$ cat src/rtl/pll_mult_reconfig_ctrl.sv
// PLL feedback-multiplier reconfiguration sequencer.
// Takes a multiplier request and holds the PLL in reset. Writes the multiplier
// register over MDRP and reads it back. Then releases reset and waits for lock,
// retrying the whole sequence on lock timeout. After reset it runs a write-less
// boot path (reset pulse, release, wait for lock) before accepting requests.
//
// state      | meaning
// -----------+------------------------------------------------------------
// IDLE       | ready for a request; pll_rst holds whatever the last run left
// RST_ASSERT | pll_rst high, counting RST_CYCLES
// ADDR       | MDRP load-address strobe (MULT_ADDR)
// WRITE      | MDRP write-data strobe (latched multiplier)
// RD_ADDR    | MDRP load-address strobe for readback
// READ       | MDRP read strobe
// RD_WAIT    | wait RD_LATENCY cycles, compare mdrdo with multiplier
// RELEASE    | pll_rst low, lock timer loaded
// LOCK_WAIT  | wait for synced lock or timer terminal count
module pll_mult_reconfig_ctrl #(
  parameter logic [7:0] MULT_ADDR    = 8'h04,
  parameter int         MULT_MIN     = 2,
  parameter int         MULT_MAX     = 64,
  parameter int         RST_CYCLES   = 16,
  parameter int         RD_LATENCY   = 2,
  parameter int         LOCK_TIMEOUT = 65535,
  parameter int         MAX_RETRY    = 3
) (
  input  logic       mdclk,
  input  logic       reset,
  input  logic       req_valid,
  input  logic [7:0] req_mult,
  output logic       req_ready,
  output logic       busy,
  output logic       done,
  output logic       err,
  output logic [1:0] err_code,
  output logic [7:0] cur_mult,
  input  logic       pll_lock,
  output logic       lock,
  output logic       pll_rst,
  output logic [1:0] mdopc,
  output logic       mdainc,
  output logic [7:0] mdwdi,
  input  logic [7:0] mdrdo
);

  localparam logic [3:0] S_IDLE       = 4'd0;
  localparam logic [3:0] S_RST_ASSERT = 4'd1;
  localparam logic [3:0] S_ADDR       = 4'd2;
  localparam logic [3:0] S_WRITE      = 4'd3;
  localparam logic [3:0] S_RD_ADDR    = 4'd4;
  localparam logic [3:0] S_READ       = 4'd5;
  localparam logic [3:0] S_RD_WAIT    = 4'd6;
  localparam logic [3:0] S_RELEASE    = 4'd7;
  localparam logic [3:0] S_LOCK_WAIT  = 4'd8;

  localparam logic [1:0] OP_NOP   = 2'b00;
  localparam logic [1:0] OP_WRITE = 2'b01;
  localparam logic [1:0] OP_READ  = 2'b10;
  localparam logic [1:0] OP_ADDR  = 2'b11;

  localparam logic [1:0] EC_RANGE    = 2'b01;
  localparam logic [1:0] EC_READBACK = 2'b10;
  localparam logic [1:0] EC_TIMEOUT  = 2'b11;

  // Counters hold limit-1 at most, so $clog2 of the limit is always wide enough.
  localparam int RST_W = (RST_CYCLES   > 1) ? $clog2(RST_CYCLES)   : 1;
  localparam int RD_W  = (RD_LATENCY   > 1) ? $clog2(RD_LATENCY)   : 1;
  localparam int LT_W  = (LOCK_TIMEOUT > 1) ? $clog2(LOCK_TIMEOUT) : 1;
  localparam int RTY_W = (MAX_RETRY    > 0) ? $clog2(MAX_RETRY + 1) : 1;

  localparam logic [RST_W-1:0] RST_LOAD  = RST_W'(RST_CYCLES - 1);
  localparam logic [RD_W-1:0]  RD_LOAD   = RD_W'(RD_LATENCY - 1);
  localparam logic [LT_W-1:0]  LT_LOAD   = LT_W'(LOCK_TIMEOUT - 1);
  localparam logic [RTY_W-1:0] RETRY_LIM = RTY_W'(MAX_RETRY);
  localparam logic [7:0]       MIN8      = 8'(MULT_MIN);
  localparam logic [7:0]       MAX8      = 8'(MULT_MAX);

  logic [3:0]       state_q,    state_d;
  logic             boot_q,     boot_d;
  logic [7:0]       mult_q,     mult_d;
  logic [RTY_W-1:0] retry_q,    retry_d;
  logic [RST_W-1:0] rst_cnt_q,  rst_cnt_d;
  logic [RD_W-1:0]  rd_cnt_q,   rd_cnt_d;
  logic [LT_W-1:0]  lock_tmr_q, lock_tmr_d;
  logic             busy_q,     busy_d;
  logic             done_q,     done_d;
  logic             err_q,      err_d;
  logic [1:0]       err_code_q, err_code_d;
  logic [7:0]       cur_mult_q, cur_mult_d;
  logic             pll_rst_q,  pll_rst_d;
  logic             lock_meta_q, lock_meta_d;
  logic             lock_sync_q, lock_sync_d;
  logic             lock_q,     lock_d;

  logic             req_in_range;

  assign req_in_range = (req_mult >= MIN8) && (req_mult <= MAX8);

  // Next-state and next-output logic for the sequencer.
  always_comb begin
    state_d     = state_q;
    boot_d      = boot_q;
    mult_d      = mult_q;
    retry_d     = retry_q;
    rst_cnt_d   = rst_cnt_q;
    rd_cnt_d    = rd_cnt_q;
    lock_tmr_d  = lock_tmr_q;
    busy_d      = busy_q;
    done_d      = 1'b0;
    err_d       = 1'b0;
    err_code_d  = err_code_q;
    cur_mult_d  = cur_mult_q;
    pll_rst_d   = pll_rst_q;
    lock_meta_d = pll_lock;
    lock_sync_d = lock_meta_q;

    case (state_q)
      S_IDLE: begin
        if (req_valid) begin
          mult_d  = req_mult;
          retry_d = '0;
          if (req_in_range) begin
            busy_d    = 1'b1;
            pll_rst_d = 1'b1;
            rst_cnt_d = RST_LOAD;
            state_d   = S_RST_ASSERT;
          end else begin
            err_d      = 1'b1;
            err_code_d = EC_RANGE;
          end
        end
      end

      S_RST_ASSERT: begin
        pll_rst_d = 1'b1;
        if (rst_cnt_q == '0) begin
          if (boot_q) begin
            pll_rst_d  = 1'b0;
            lock_tmr_d = LT_LOAD;
            state_d    = S_RELEASE;
          end else begin
            state_d = S_ADDR;
          end
        end else begin
          rst_cnt_d = rst_cnt_q - RST_W'(1);
        end
      end

      S_ADDR:    state_d = S_WRITE;
      S_WRITE:   state_d = S_RD_ADDR;
      S_RD_ADDR: state_d = S_READ;

      S_READ: begin
        rd_cnt_d = RD_LOAD;
        state_d  = S_RD_WAIT;
      end

      S_RD_WAIT: begin
        if (rd_cnt_q == '0) begin
          if (mdrdo == mult_q) begin
            pll_rst_d  = 1'b0;
            lock_tmr_d = LT_LOAD;
            state_d    = S_RELEASE;
          end else begin
            // PLL stays in reset: its multiplier register is in an unknown state.
            err_d      = 1'b1;
            err_code_d = EC_READBACK;
            busy_d     = 1'b0;
            state_d    = S_IDLE;
          end
        end else begin
          rd_cnt_d = rd_cnt_q - RD_W'(1);
        end
      end

      S_RELEASE: state_d = S_LOCK_WAIT;

      S_LOCK_WAIT: begin
        if (lock_sync_q) begin
          state_d = S_IDLE;
          boot_d  = 1'b0;
          if (!boot_q) begin
            done_d     = 1'b1;
            busy_d     = 1'b0;
            cur_mult_d = mult_q;
          end
        end else if (lock_tmr_q == '0) begin
          pll_rst_d = 1'b1;
          if (retry_q < RETRY_LIM) begin
            retry_d   = retry_q + RTY_W'(1);
            rst_cnt_d = RST_LOAD;
            state_d   = S_RST_ASSERT;
          end else begin
            state_d = S_IDLE;
            boot_d  = 1'b0;
            if (!boot_q) begin
              err_d      = 1'b1;
              err_code_d = EC_TIMEOUT;
              busy_d     = 1'b0;
            end
          end
        end else begin
          lock_tmr_d = lock_tmr_q - LT_W'(1);
        end
      end

      default: state_d = S_IDLE;
    endcase

    // Using busy_d lets lock rise in the same cycle as the done pulse.
    lock_d = lock_sync_q & ~busy_d;
  end

  // State and output registers with synchronous reset into the boot path.
  always_ff @(posedge mdclk) begin
    if (reset) begin
      state_q     <= S_RST_ASSERT;
      boot_q      <= 1'b1;
      mult_q      <= '0;
      retry_q     <= '0;
      rst_cnt_q   <= RST_LOAD;
      rd_cnt_q    <= '0;
      lock_tmr_q  <= '0;
      busy_q      <= 1'b0;
      done_q      <= 1'b0;
      err_q       <= 1'b0;
      err_code_q  <= '0;
      cur_mult_q  <= '0;
      pll_rst_q   <= 1'b1;
      lock_meta_q <= 1'b0;
      lock_sync_q <= 1'b0;
      lock_q      <= 1'b0;
    end else begin
      state_q     <= state_d;
      boot_q      <= boot_d;
      mult_q      <= mult_d;
      retry_q     <= retry_d;
      rst_cnt_q   <= rst_cnt_d;
      rd_cnt_q    <= rd_cnt_d;
      lock_tmr_q  <= lock_tmr_d;
      busy_q      <= busy_d;
      done_q      <= done_d;
      err_q       <= err_d;
      err_code_q  <= err_code_d;
      cur_mult_q  <= cur_mult_d;
      pll_rst_q   <= pll_rst_d;
      lock_meta_q <= lock_meta_d;
      lock_sync_q <= lock_sync_d;
      lock_q      <= lock_d;
    end
  end

  // MDRP strobes are decoded straight from the state so each lasts one cycle.
  always_comb begin
    mdopc = OP_NOP;
    mdwdi = 8'h00;
    case (state_q)
      S_ADDR: begin
        mdopc = OP_ADDR;
        mdwdi = MULT_ADDR;
      end
      S_WRITE: begin
        mdopc = OP_WRITE;
        mdwdi = mult_q;
      end
      S_RD_ADDR: begin
        mdopc = OP_ADDR;
        mdwdi = MULT_ADDR;
      end
      S_READ: begin
        mdopc = OP_READ;
      end
      default: begin
        mdopc = OP_NOP;
        mdwdi = 8'h00;
      end
    endcase
  end

  assign req_ready = (state_q == S_IDLE);
  assign busy      = busy_q;
  assign done      = done_q;
  assign err       = err_q;
  assign err_code  = err_code_q;
  assign cur_mult  = cur_mult_q;
  assign lock      = lock_q;
  assign pll_rst   = pll_rst_q;
  assign mdainc    = 1'b0;

endmodule

$ cat config.mk
export PLATFORM = ihp-sg13g2
export DESIGN_NAME = pll_mult_reconfig_ctrl
export DESIGN_NICKNAME = d
export VERILOG_FILES = /design/src/rtl/pll_mult_reconfig_ctrl.sv
export SDC_FILE = /design/constraint.sdc
export NUM_CORES = 1
export LEC_CHECK = 0
export ABC_AREA = 1
export CAP_MARGIN = 40
export CORE_MARGIN = 17
export CORE_UTILIZATION = 30
export CTS_BUF_LIST = sg13g2_buf_16
export DETAILED_ROUTE_END_ITERATION = 10
export DONT_BUFFER_PORTS = 1
export GPL_TIMING_DRIVEN = 0
export PLACE_DENSITY = 0.53
export SLEW_MARGIN = 0
export SYNTH_ARGS = -nofsm -noshare
export SYNTH_HDL_FRONTEND = slang
export SYNTH_SLANG_ARGS = --single-unit
$ cat constraint.sdc
create_clock -name mdclk -period 1.8 [get_ports mdclk]
set_clock_uncertainty 0.2 [all_clocks]
set_input_delay 0 -clock mdclk [delete_from_list [all_inputs] [get_ports mdclk]]
set_output_delay 0 -clock mdclk [all_outputs]
set_load 0.02 [all_outputs]
==> results of run 1 <==
worst max-delay path by stage:
stage	startpoint	end	slack, ns	depth (start not counted)
4_1_cts	state_q[1]	lock_tmr_q[7]	0.007	15
3_5_place_dp	state_q[0]	lock_tmr_q[7]	-0.33	15
5_1_grt	lock_tmr_q[1]	retry_q[1]	-0.005	10
3_3_place_gp	lock_tmr_q[0]	rst_cnt_q[2]	-0.02	8
2_1_floorplan	state_q[0]	lock_tmr_q[5]	0.32	13
6_report	lock_tmr_q[1]	lock_tmr_q[7]	0.08	12
cell usage in the layout (no fill, tap or decap), types with 16 or more instances in the layout:
cell type and n:
sg13g2_inv_1 43, sg13g2_tiehi 53, sg13g2_buf_1 40, sg13g2_nor2b_1 16, sg13g2_dfrbpq_1 48, sg13g2_nand2_1 97, sg13g2_a21oi_1 48, sg13g2_o21ai_1 23
sg13g2_nand3_1 35, sg13g2_nor2_1 24
what timing repair did:
| action | in CTS | in global routing |
|---|---|---|
| pin swaps | 5 | 9 |
| gates resized for setup | 9 | 12 |
| cloned | 0 | 0 |
| setup endpoints to repair | 25 | 24 |
| endpoints found under the hold margin | 15 | 0 |
| hold buffers | 11 | 0 |
| setup buffers | 7 | 16 |
state kept, by name (all words and copies together) (netlist names):
signal,count
boot_q,1
busy,1
cur_mult,8
done,1
err,1
err_code,2
lock,1
lock_meta_q,1
lock_sync_q,1
lock_tmr_q,16
mult_q,8
pll_rst,1
rd_cnt_q,1
retry_q,2
rst_cnt_q,4
state_q,4
per-layer routing:
layer	track usage [%]	vias to the layer above
Metal1	-	1516
Metal2	13.21	1234
Metal3	8.504	30
Metal4	0.03156	0
Metal5	0	-
cells by family after synthesis:
kind of cell           after synthesis  synth area share (%)
AND/OR/NAND/NOR                    211                 31.48
AO/OA/AOI/OAI                       73                 12.01
buffers and inverters               55                 6.806
flip-flops                          53                 46.83
XOR/XNOR                            10                 2.618
other                                2                0.2618
final cells by class:
class                           count  area, µm²  share of cell area, %
Clock inverter                      3      16.33                 0.2368
Clock buffer                        9      408.2                  5.921
Inverter                           41      228.6                  3.316
Tie cell                           54      391.9                  5.684
Timing Repair Buffer               47      502.6                  7.289
Buffer                             14      157.9                  2.289
Sequential cell                    53       2605                  37.79
Multi-Input combinational cell    294       2584                  37.47
stage by stage:
stage,hold WS [ns],utilization [%],power [mW],cells,TNS (ns)
final,0.06686,38.50,4.568,515,0
after global routing,0.08784,38.50,4.846,515,-0.005336
after CTS,0.06916,37.51,4.454,499,0
after detailed placement,-0.1071,33.60,3.268,469,-3.357
after global placement,-0.1066,33.07,3.232,456,-0.07338
after floorplan,-0.1099,-,3.003,456,0
power groups by stage:
stage	sequential (mW)	clock (mW)	combinational [mW]
detailed placement	2.09	0	1.18
CTS	2.08	1.11	1.26
finish	2.08	1.09	1.40
global route	2.11	1.16	1.58
floorplan	2.05	0	0.954
global placement	2.09	0	1.14
==> results_dict.tcl, run 1 <==
set metrics [dict create \
    status "complete, no violations" \
    ff2ff_setup_slack_ns 0.08 \
    ioPinCount 47 \
    cts_tree "done" \
    cell_internal_pwr_mw 3.303 \
    slew_headroom_pct 89.67 \
    worstPathMaxFanout 8 \
    max_fanout_violation_count 0 \
    synth_top_cells_by_area "sg13g2_dfrbpq_1, sg13g2_nand2_1, sg13g2_a21oi_1" \
    post_synth_instance_area_um2 5545 \
    timing.final.ws_setup_ns 0.08003 \
    via_count_of_the_first_global_routing_pass 2798 \
    source_of_the_worst_hold_timing_path "lock_meta_q" \
    synth_sequential_area_ratio_pct 46.83 \
    detailedPlace.worstSlack_ns -0.3319 \
    synthDominantCellAreaShare_pct 46.83 \
    final_setup_violation_count 0 \
    initial_core_util_pct 30.96 \
    cp.arrival_ns 1.55 \
    tightest_slew_ns 0.2590 \
    detailroute.via_count 2780 \
    fillers 1172 \
    metal3_length_mm 4.846 \
    maximum_ir_drop_on_the_vdd_rail_v 0.01526 \
    detailed_place_hpwl_mm 8.535 \
    ff2ff_path_depth 12 \
    final_layout_size_suffix_gt1_share_pct 8.350 \
    die_w_um 170.0 \
    first_pass_iters 4 \
    cp.buffers_inverters 3 \
    cts_root_buf "sg13g2_buf_16" \
    wl_per_cell_um 21.59 \
    yosys_most_used_dff "sg13g2_dfrbpq_1" \
    worst_flop_to_flop_path_endpoint "lock_tmr_q[7]" \
    timing.final.crit_share_pct 95.55 \
    detail-route-antenna-nets 0 \
    final_hold_viol_count 0 \
    hold_crit_endpoint "lock_sync_q" \
    holdCritPathClass "flop to flop" \
    io_buffers 0 \
    core_area_um2 17910 \
    power.sequential.fraction_pct 45.6 \
    cap_violations 0 \
    worstPathRequired_ns 1.63 \
    fin_nets 534 \
    first_pass_grt_wire_length_mm 17.32 \
    synthesis.instances 404 \
    drc_markers 0 \
    fp.dieArea_um2 28880 \
    fmaxAchievable_mhz 581.4 \
    worstSetupStartpointType "flop" \
    wirelength_metal2_mm 6.188 \
    cts_num_sinks 53 \
    post_drt_via_cell_ratio 5.398 \
    synth.yosys.warnings 1 \
    clock_path_buffers 2 \
    cp_cell_sequence "nor2_2 > nand2_2 > nor3_2 > nand3_1 > nor2b_1 > nand3_1 > nand2_2 > buf_4 > buf_8 > buf_8 > nand2_1 > a21oi_1" \
    leakage_nw 715.1 \
    worst_path_max_delay_cell "sg13g2_dfrbpq_2" \
    global_route.overflow_total 0 \
    totalWireLength_mm 11.12 \
    synth_area_per_cell_um2 13.72 \
    fp.dieH_um 170.0 \
    synth.top_cells.by_count "sg13g2_nand2_1, sg13g2_dfrbpq_1, sg13g2_a21oi_1" \
    finalInstanceArea_um2 6895 \
    placedInstanceArea_um2 6017 \
    tapCellCount 0 \
    path_delay_family "simple AND/OR/NAND/NOR gates" \
    cts.htree.levels 3 \
    place_congestion 0.4759 \
    comb_power_share_pct 30.7 \
    row_count 35 \
    number_of_antenna_violations_at_the_first_check_in_global_routing 0 \
    power.share.clock_pct 23.8 \
    worst-setup-path-type "flop to flop" \
    switching_fraction_of_total_power_pct 27.68 \
    cellPowerDensity_nw_per_um2 662.6 \
    synth_most_common_cell "sg13g2_nand2_1" \
    holdPathStages 1 \
    yosys_reg_bits 53 \
    worstSetupEndpointType "flop" \
    synth_largest_area_cell "sg13g2_dfrbpq_1" \
    detailedRoute.firstIterationViolations 134 \
    report.final.slew_viol_count 0 \
    route.top_layer_used "Metal4" \
    grt_max_degree 9 \
    clk_latency_ns 0.16 \
    timing.critical_path.slowest_cell_delay_ns 0.19 \
    global_route.usage.total_pct 5.305 \
    final_period_minus_worst_setup_slack_ns 1.720 \
    layout-area-overhead-vs-synth_pct 24.35 \
    antenna-diode-count 0 \
    total_switching_power_mw 1.265 \
    cts_buffers 9 \
    cts.reportedPaths.clkPinSlew_ns 0.02 \
    metal4WireLength_um 83 \
    critical_r2r_launch "lock_tmr_q[1]" \
    synthDistinctLibCells 26 \
]
Note: power is estimated with default switching activity, not from simulation.
==> run 2: changes to the inputs <==
- ABC_AREA: 1 -> not set
- PLACE_DENSITY: 0.53 -> 0.46
==> results_dict.tcl, run 2 <==
set metrics [dict create \
    leakage_nw 727.4 \
    cts_buffers 9 \
    worst-setup-path-type "flop to flop" \
    detailed_place_hpwl_mm 10.17 \
    cpMostUsedCell "sg13g2_buf_4" \
    layout.area.seq_um2 2607 \
    synthDominantCellAreaShare_pct 45.47 \
    ioPinCount 47 \
    layout-area-overhead-vs-synth_pct 21.61 \
    final_setup_violation_count 0 \
    flip_flop_count_of_the_largest_register_after_layout 16 \
    final_period_minus_worst_setup_slack_ns 1.676 \
    synth.top_cells.by_count "sg13g2_dfrbpq_1, sg13g2_nand2_1, sg13g2_a21oi_1" \
    final_common_cell "sg13g2_tiehi" \
    worst_path_max_delay_cell "sg13g2_nor4_2" \
    layoutNonFillerInstCount 478 \
    total_switching_power_mw 1.451 \
    synthesis.instances 380 \
    detail-route-antenna-nets 0 \
    most_used_cells_in_the_layout_excluding_fill_and_tap_cells "sg13g2_tiehi, sg13g2_nand2_1, sg13g2_dfrbpq_1, sg13g2_a21oi_1, sg13g2_o21ai_1" \
    number_of_antenna_violations_at_the_first_check_in_global_routing 0 \
    post-place-cells 449 \
    core_area_um2 18160 \
    cap_violations 0 \
    worstSetupEndpointType "flop" \
    tapCellCount 0 \
    registers.top_by_ff_count "lock_tmr_q" \
    synth_most_common_cell "sg13g2_dfrbpq_1" \
    cts.htree.levels 3 \
    wl_per_cell_um 27.53 \
    postLayoutCoreUtil_pct 38.23 \
    tightest_slew_ns 0.4208 \
    antenna-diode-count 0 \
    cp.arrival_ns 1.51 \
    first_pass_grt_wire_length_mm 20.40 \
    maximum_ir_drop_on_the_vdd_rail_v 0.006989 \
    status "complete, no violations" \
    drc_markers 0 \
    fp.dieArea_um2 29570 \
    totalWireLength_mm 13.16 \
    first_pass_iters 4 \
    fin_nets 497 \
    comb_power_share_pct 33.0 \
    fmaxAchievable_mhz 596.7 \
    detailedRoute.firstIterationViolations 145 \
    cts_tree "done" \
    worstSetupStartpointType "flop" \
    final_layout_size_suffix_gt1_share_pct 8.787 \
    wirelength_metal2_mm 7.120 \
    detailroute.via_count 2850 \
    multi_input_area_um2 2780 \
    global_route.overflow_total 0 \
    via_count_of_the_first_global_routing_pass 3004 \
    worstPathMaxFanout 8 \
    synth.yosys.warnings 1 \
    timing.critical_path.slowest_cell_delay_ns 0.38 \
    cellPowerDensity_nw_per_um2 692.4 \
    cts_root_buf "sg13g2_buf_16" \
    post_drt_via_cell_ratio 5.962 \
    cts_num_sinks 53 \
    grt_setup_unrepaired "no" \
    cell_internal_pwr_mw 3.356 \
    power.sequential.fraction_pct 43.9 \
    worstPathRequired_ns 1.64 \
    timing.final.crit_share_pct 93.10 \
    switching_fraction_of_total_power_pct 30.17 \
    holdCritPathClass "input port to flop" \
    synth_sequential_area_ratio_pct 45.47 \
    metal3_length_mm 5.770 \
    clock_path_buffers 2 \
    metal4WireLength_um 268 \
    report.final.slew_viol_count 0 \
    cp_cell_sequence "buf_4 > buf_4 > nor4_2 > nand3_1 > nand4_1 > a22oi_1" \
    grt_max_degree 9 \
    row_count 35 \
    initial_core_util_pct 31.44 \
    die_w_um 172.0 \
    yosys_reg_bits 53 \
    synthDistinctLibCells 35 \
    clk_latency_ns 0.17 \
    synth_top_cells_by_area "sg13g2_dfrbpq_1, sg13g2_a21oi_1, sg13g2_nand2_1" \
    fp.dieH_um 172.0 \
    cts.reportedPaths.clkPinSlew_ns 0.03 \
    place_congestion 0.4718 \
    holdWs_ns 0.02933 \
    synth_largest_area_cell "sg13g2_dfrbpq_1" \
    post_synth_instance_area_um2 5710 \
    max_fanout_violation_count 0 \
    slew_headroom_pct 83.22 \
    yosys_most_used_dff "sg13g2_dfrbpq_1" \
    global_route.usage.total_pct 6.219 \
    synth_area_per_cell_um2 15.03 \
    fillers 1192 \
    final_hold_viol_count 0 \
    io_buffers 0 \
    power.share.clock_pct 23.1 \
]
-- run 2: changes by cell type in the layout (fill, tap and decap cells not counted), sizes merged, moves of 12 or more --
| cell | before | now |
|---|---|---|
| nor3 | 8 | 20 |
| o21ai | 23 | 35 |
| nand3 | 35 | 5 |
| inv | 44 | 20 |
| nand2 | 104 | 54 |
| and2 | 0 | 18 |
-- run 2: cell type report --
type                            instances  share of cell area, %
Timing Repair Buffer                   35                  5.827
Multi-Input combinational cell        289                  40.03
Inverter                               17                  1.333
Clock buffer                            9                  5.879
Sequential cell                        53                  37.55
Tie cell                               54                  5.644
Buffer                                 18                  3.501
Clock inverter                          3                 0.2352
-- run 2: logic make-up (layout without fill, tap and decap cells) --
logic type	after synthesis	count (layout)	synth area share, %
DFF	53	53	45.47
AOI/OAI and AO/OA	98	98	17.06
and+or+nand+nor	182	182	28.85
muxes	1	1	0.3178
other	2	54	0.2542
xor gates and xnor gates	8	8	2.034
buffers and inverters	36	82	6.006
-- run 2: repair_timing --
action / CTS / global route
setup endpoints to repair: 14 / 15
pin swaps: 4 / 8
endpoints found under the hold margin: 12 / 0
hold buffers: 11 / 0
gates resized for setup: 4 / 16
setup buffers: 2 / 5
-- run 2: through the flow --
| stage | setup TNS, ns | cell area [µm²] | setup slack [ns] | power [mW] |
|---|---|---|---|---|
| 2_1_floorplan | 0 | 6087 | 0.3524 | 3.222 |
| 3_3_place_gp | 0 | 6087 | 0.06037 | 3.545 |
| 3_5_place_dp | -0.8556 | 6211 | -0.1479 | 3.601 |
| 4_1_cts | 0 | 6842 | 0.01799 | 4.762 |
| 5_1_grt | 0 | 6944 | 0.008588 | 5.082 |
| 6_report | 0 | 6944 | 0.1241 | 4.808 |
-- run 2: worst max-delay path: cells and delay by family, from the launching register on --
kind | cells | cell delay [ns]
AO/OA/AOI/OAI | 1 | 0.08
AND/OR/NAND/NOR | 3 | 0.88
flip-flops | 1 | 0.20
buffers and inverters | 2 | 0.19
-- run 2: final timing paths --
check | cells after the start | endpoint | from | slack [ns]
worst max-delay path | 6 | pll_rst | state_q[1] | 0.12
worst min-delay path | 4 | retry_q[0] | req_valid | 0.03
worst min register to register | 1 | lock_sync_q | lock_meta_q | 0.05
worst max register to register | 6 | pll_rst | state_q[1] | 0.12
-- run 2: power groups by stage --
stage,clock network (mW),logic [mW],registers [mW]
3_3_place_gp,0,1.43,2.11
3_5_place_dp,0,1.49,2.11
6_report,1.11,1.59,2.11
4_1_cts,1.14,1.52,2.10
5_1_grt,1.18,1.77,2.13
2_1_floorplan,0,1.15,2.07
-- run 2: layer usage --
layer   share of wire (%)  global-route usage [%]
Metal4                2.0                 0.06135
Metal2                 54                   14.89
Metal3                 44                   10.40
Metal5                  0                       0
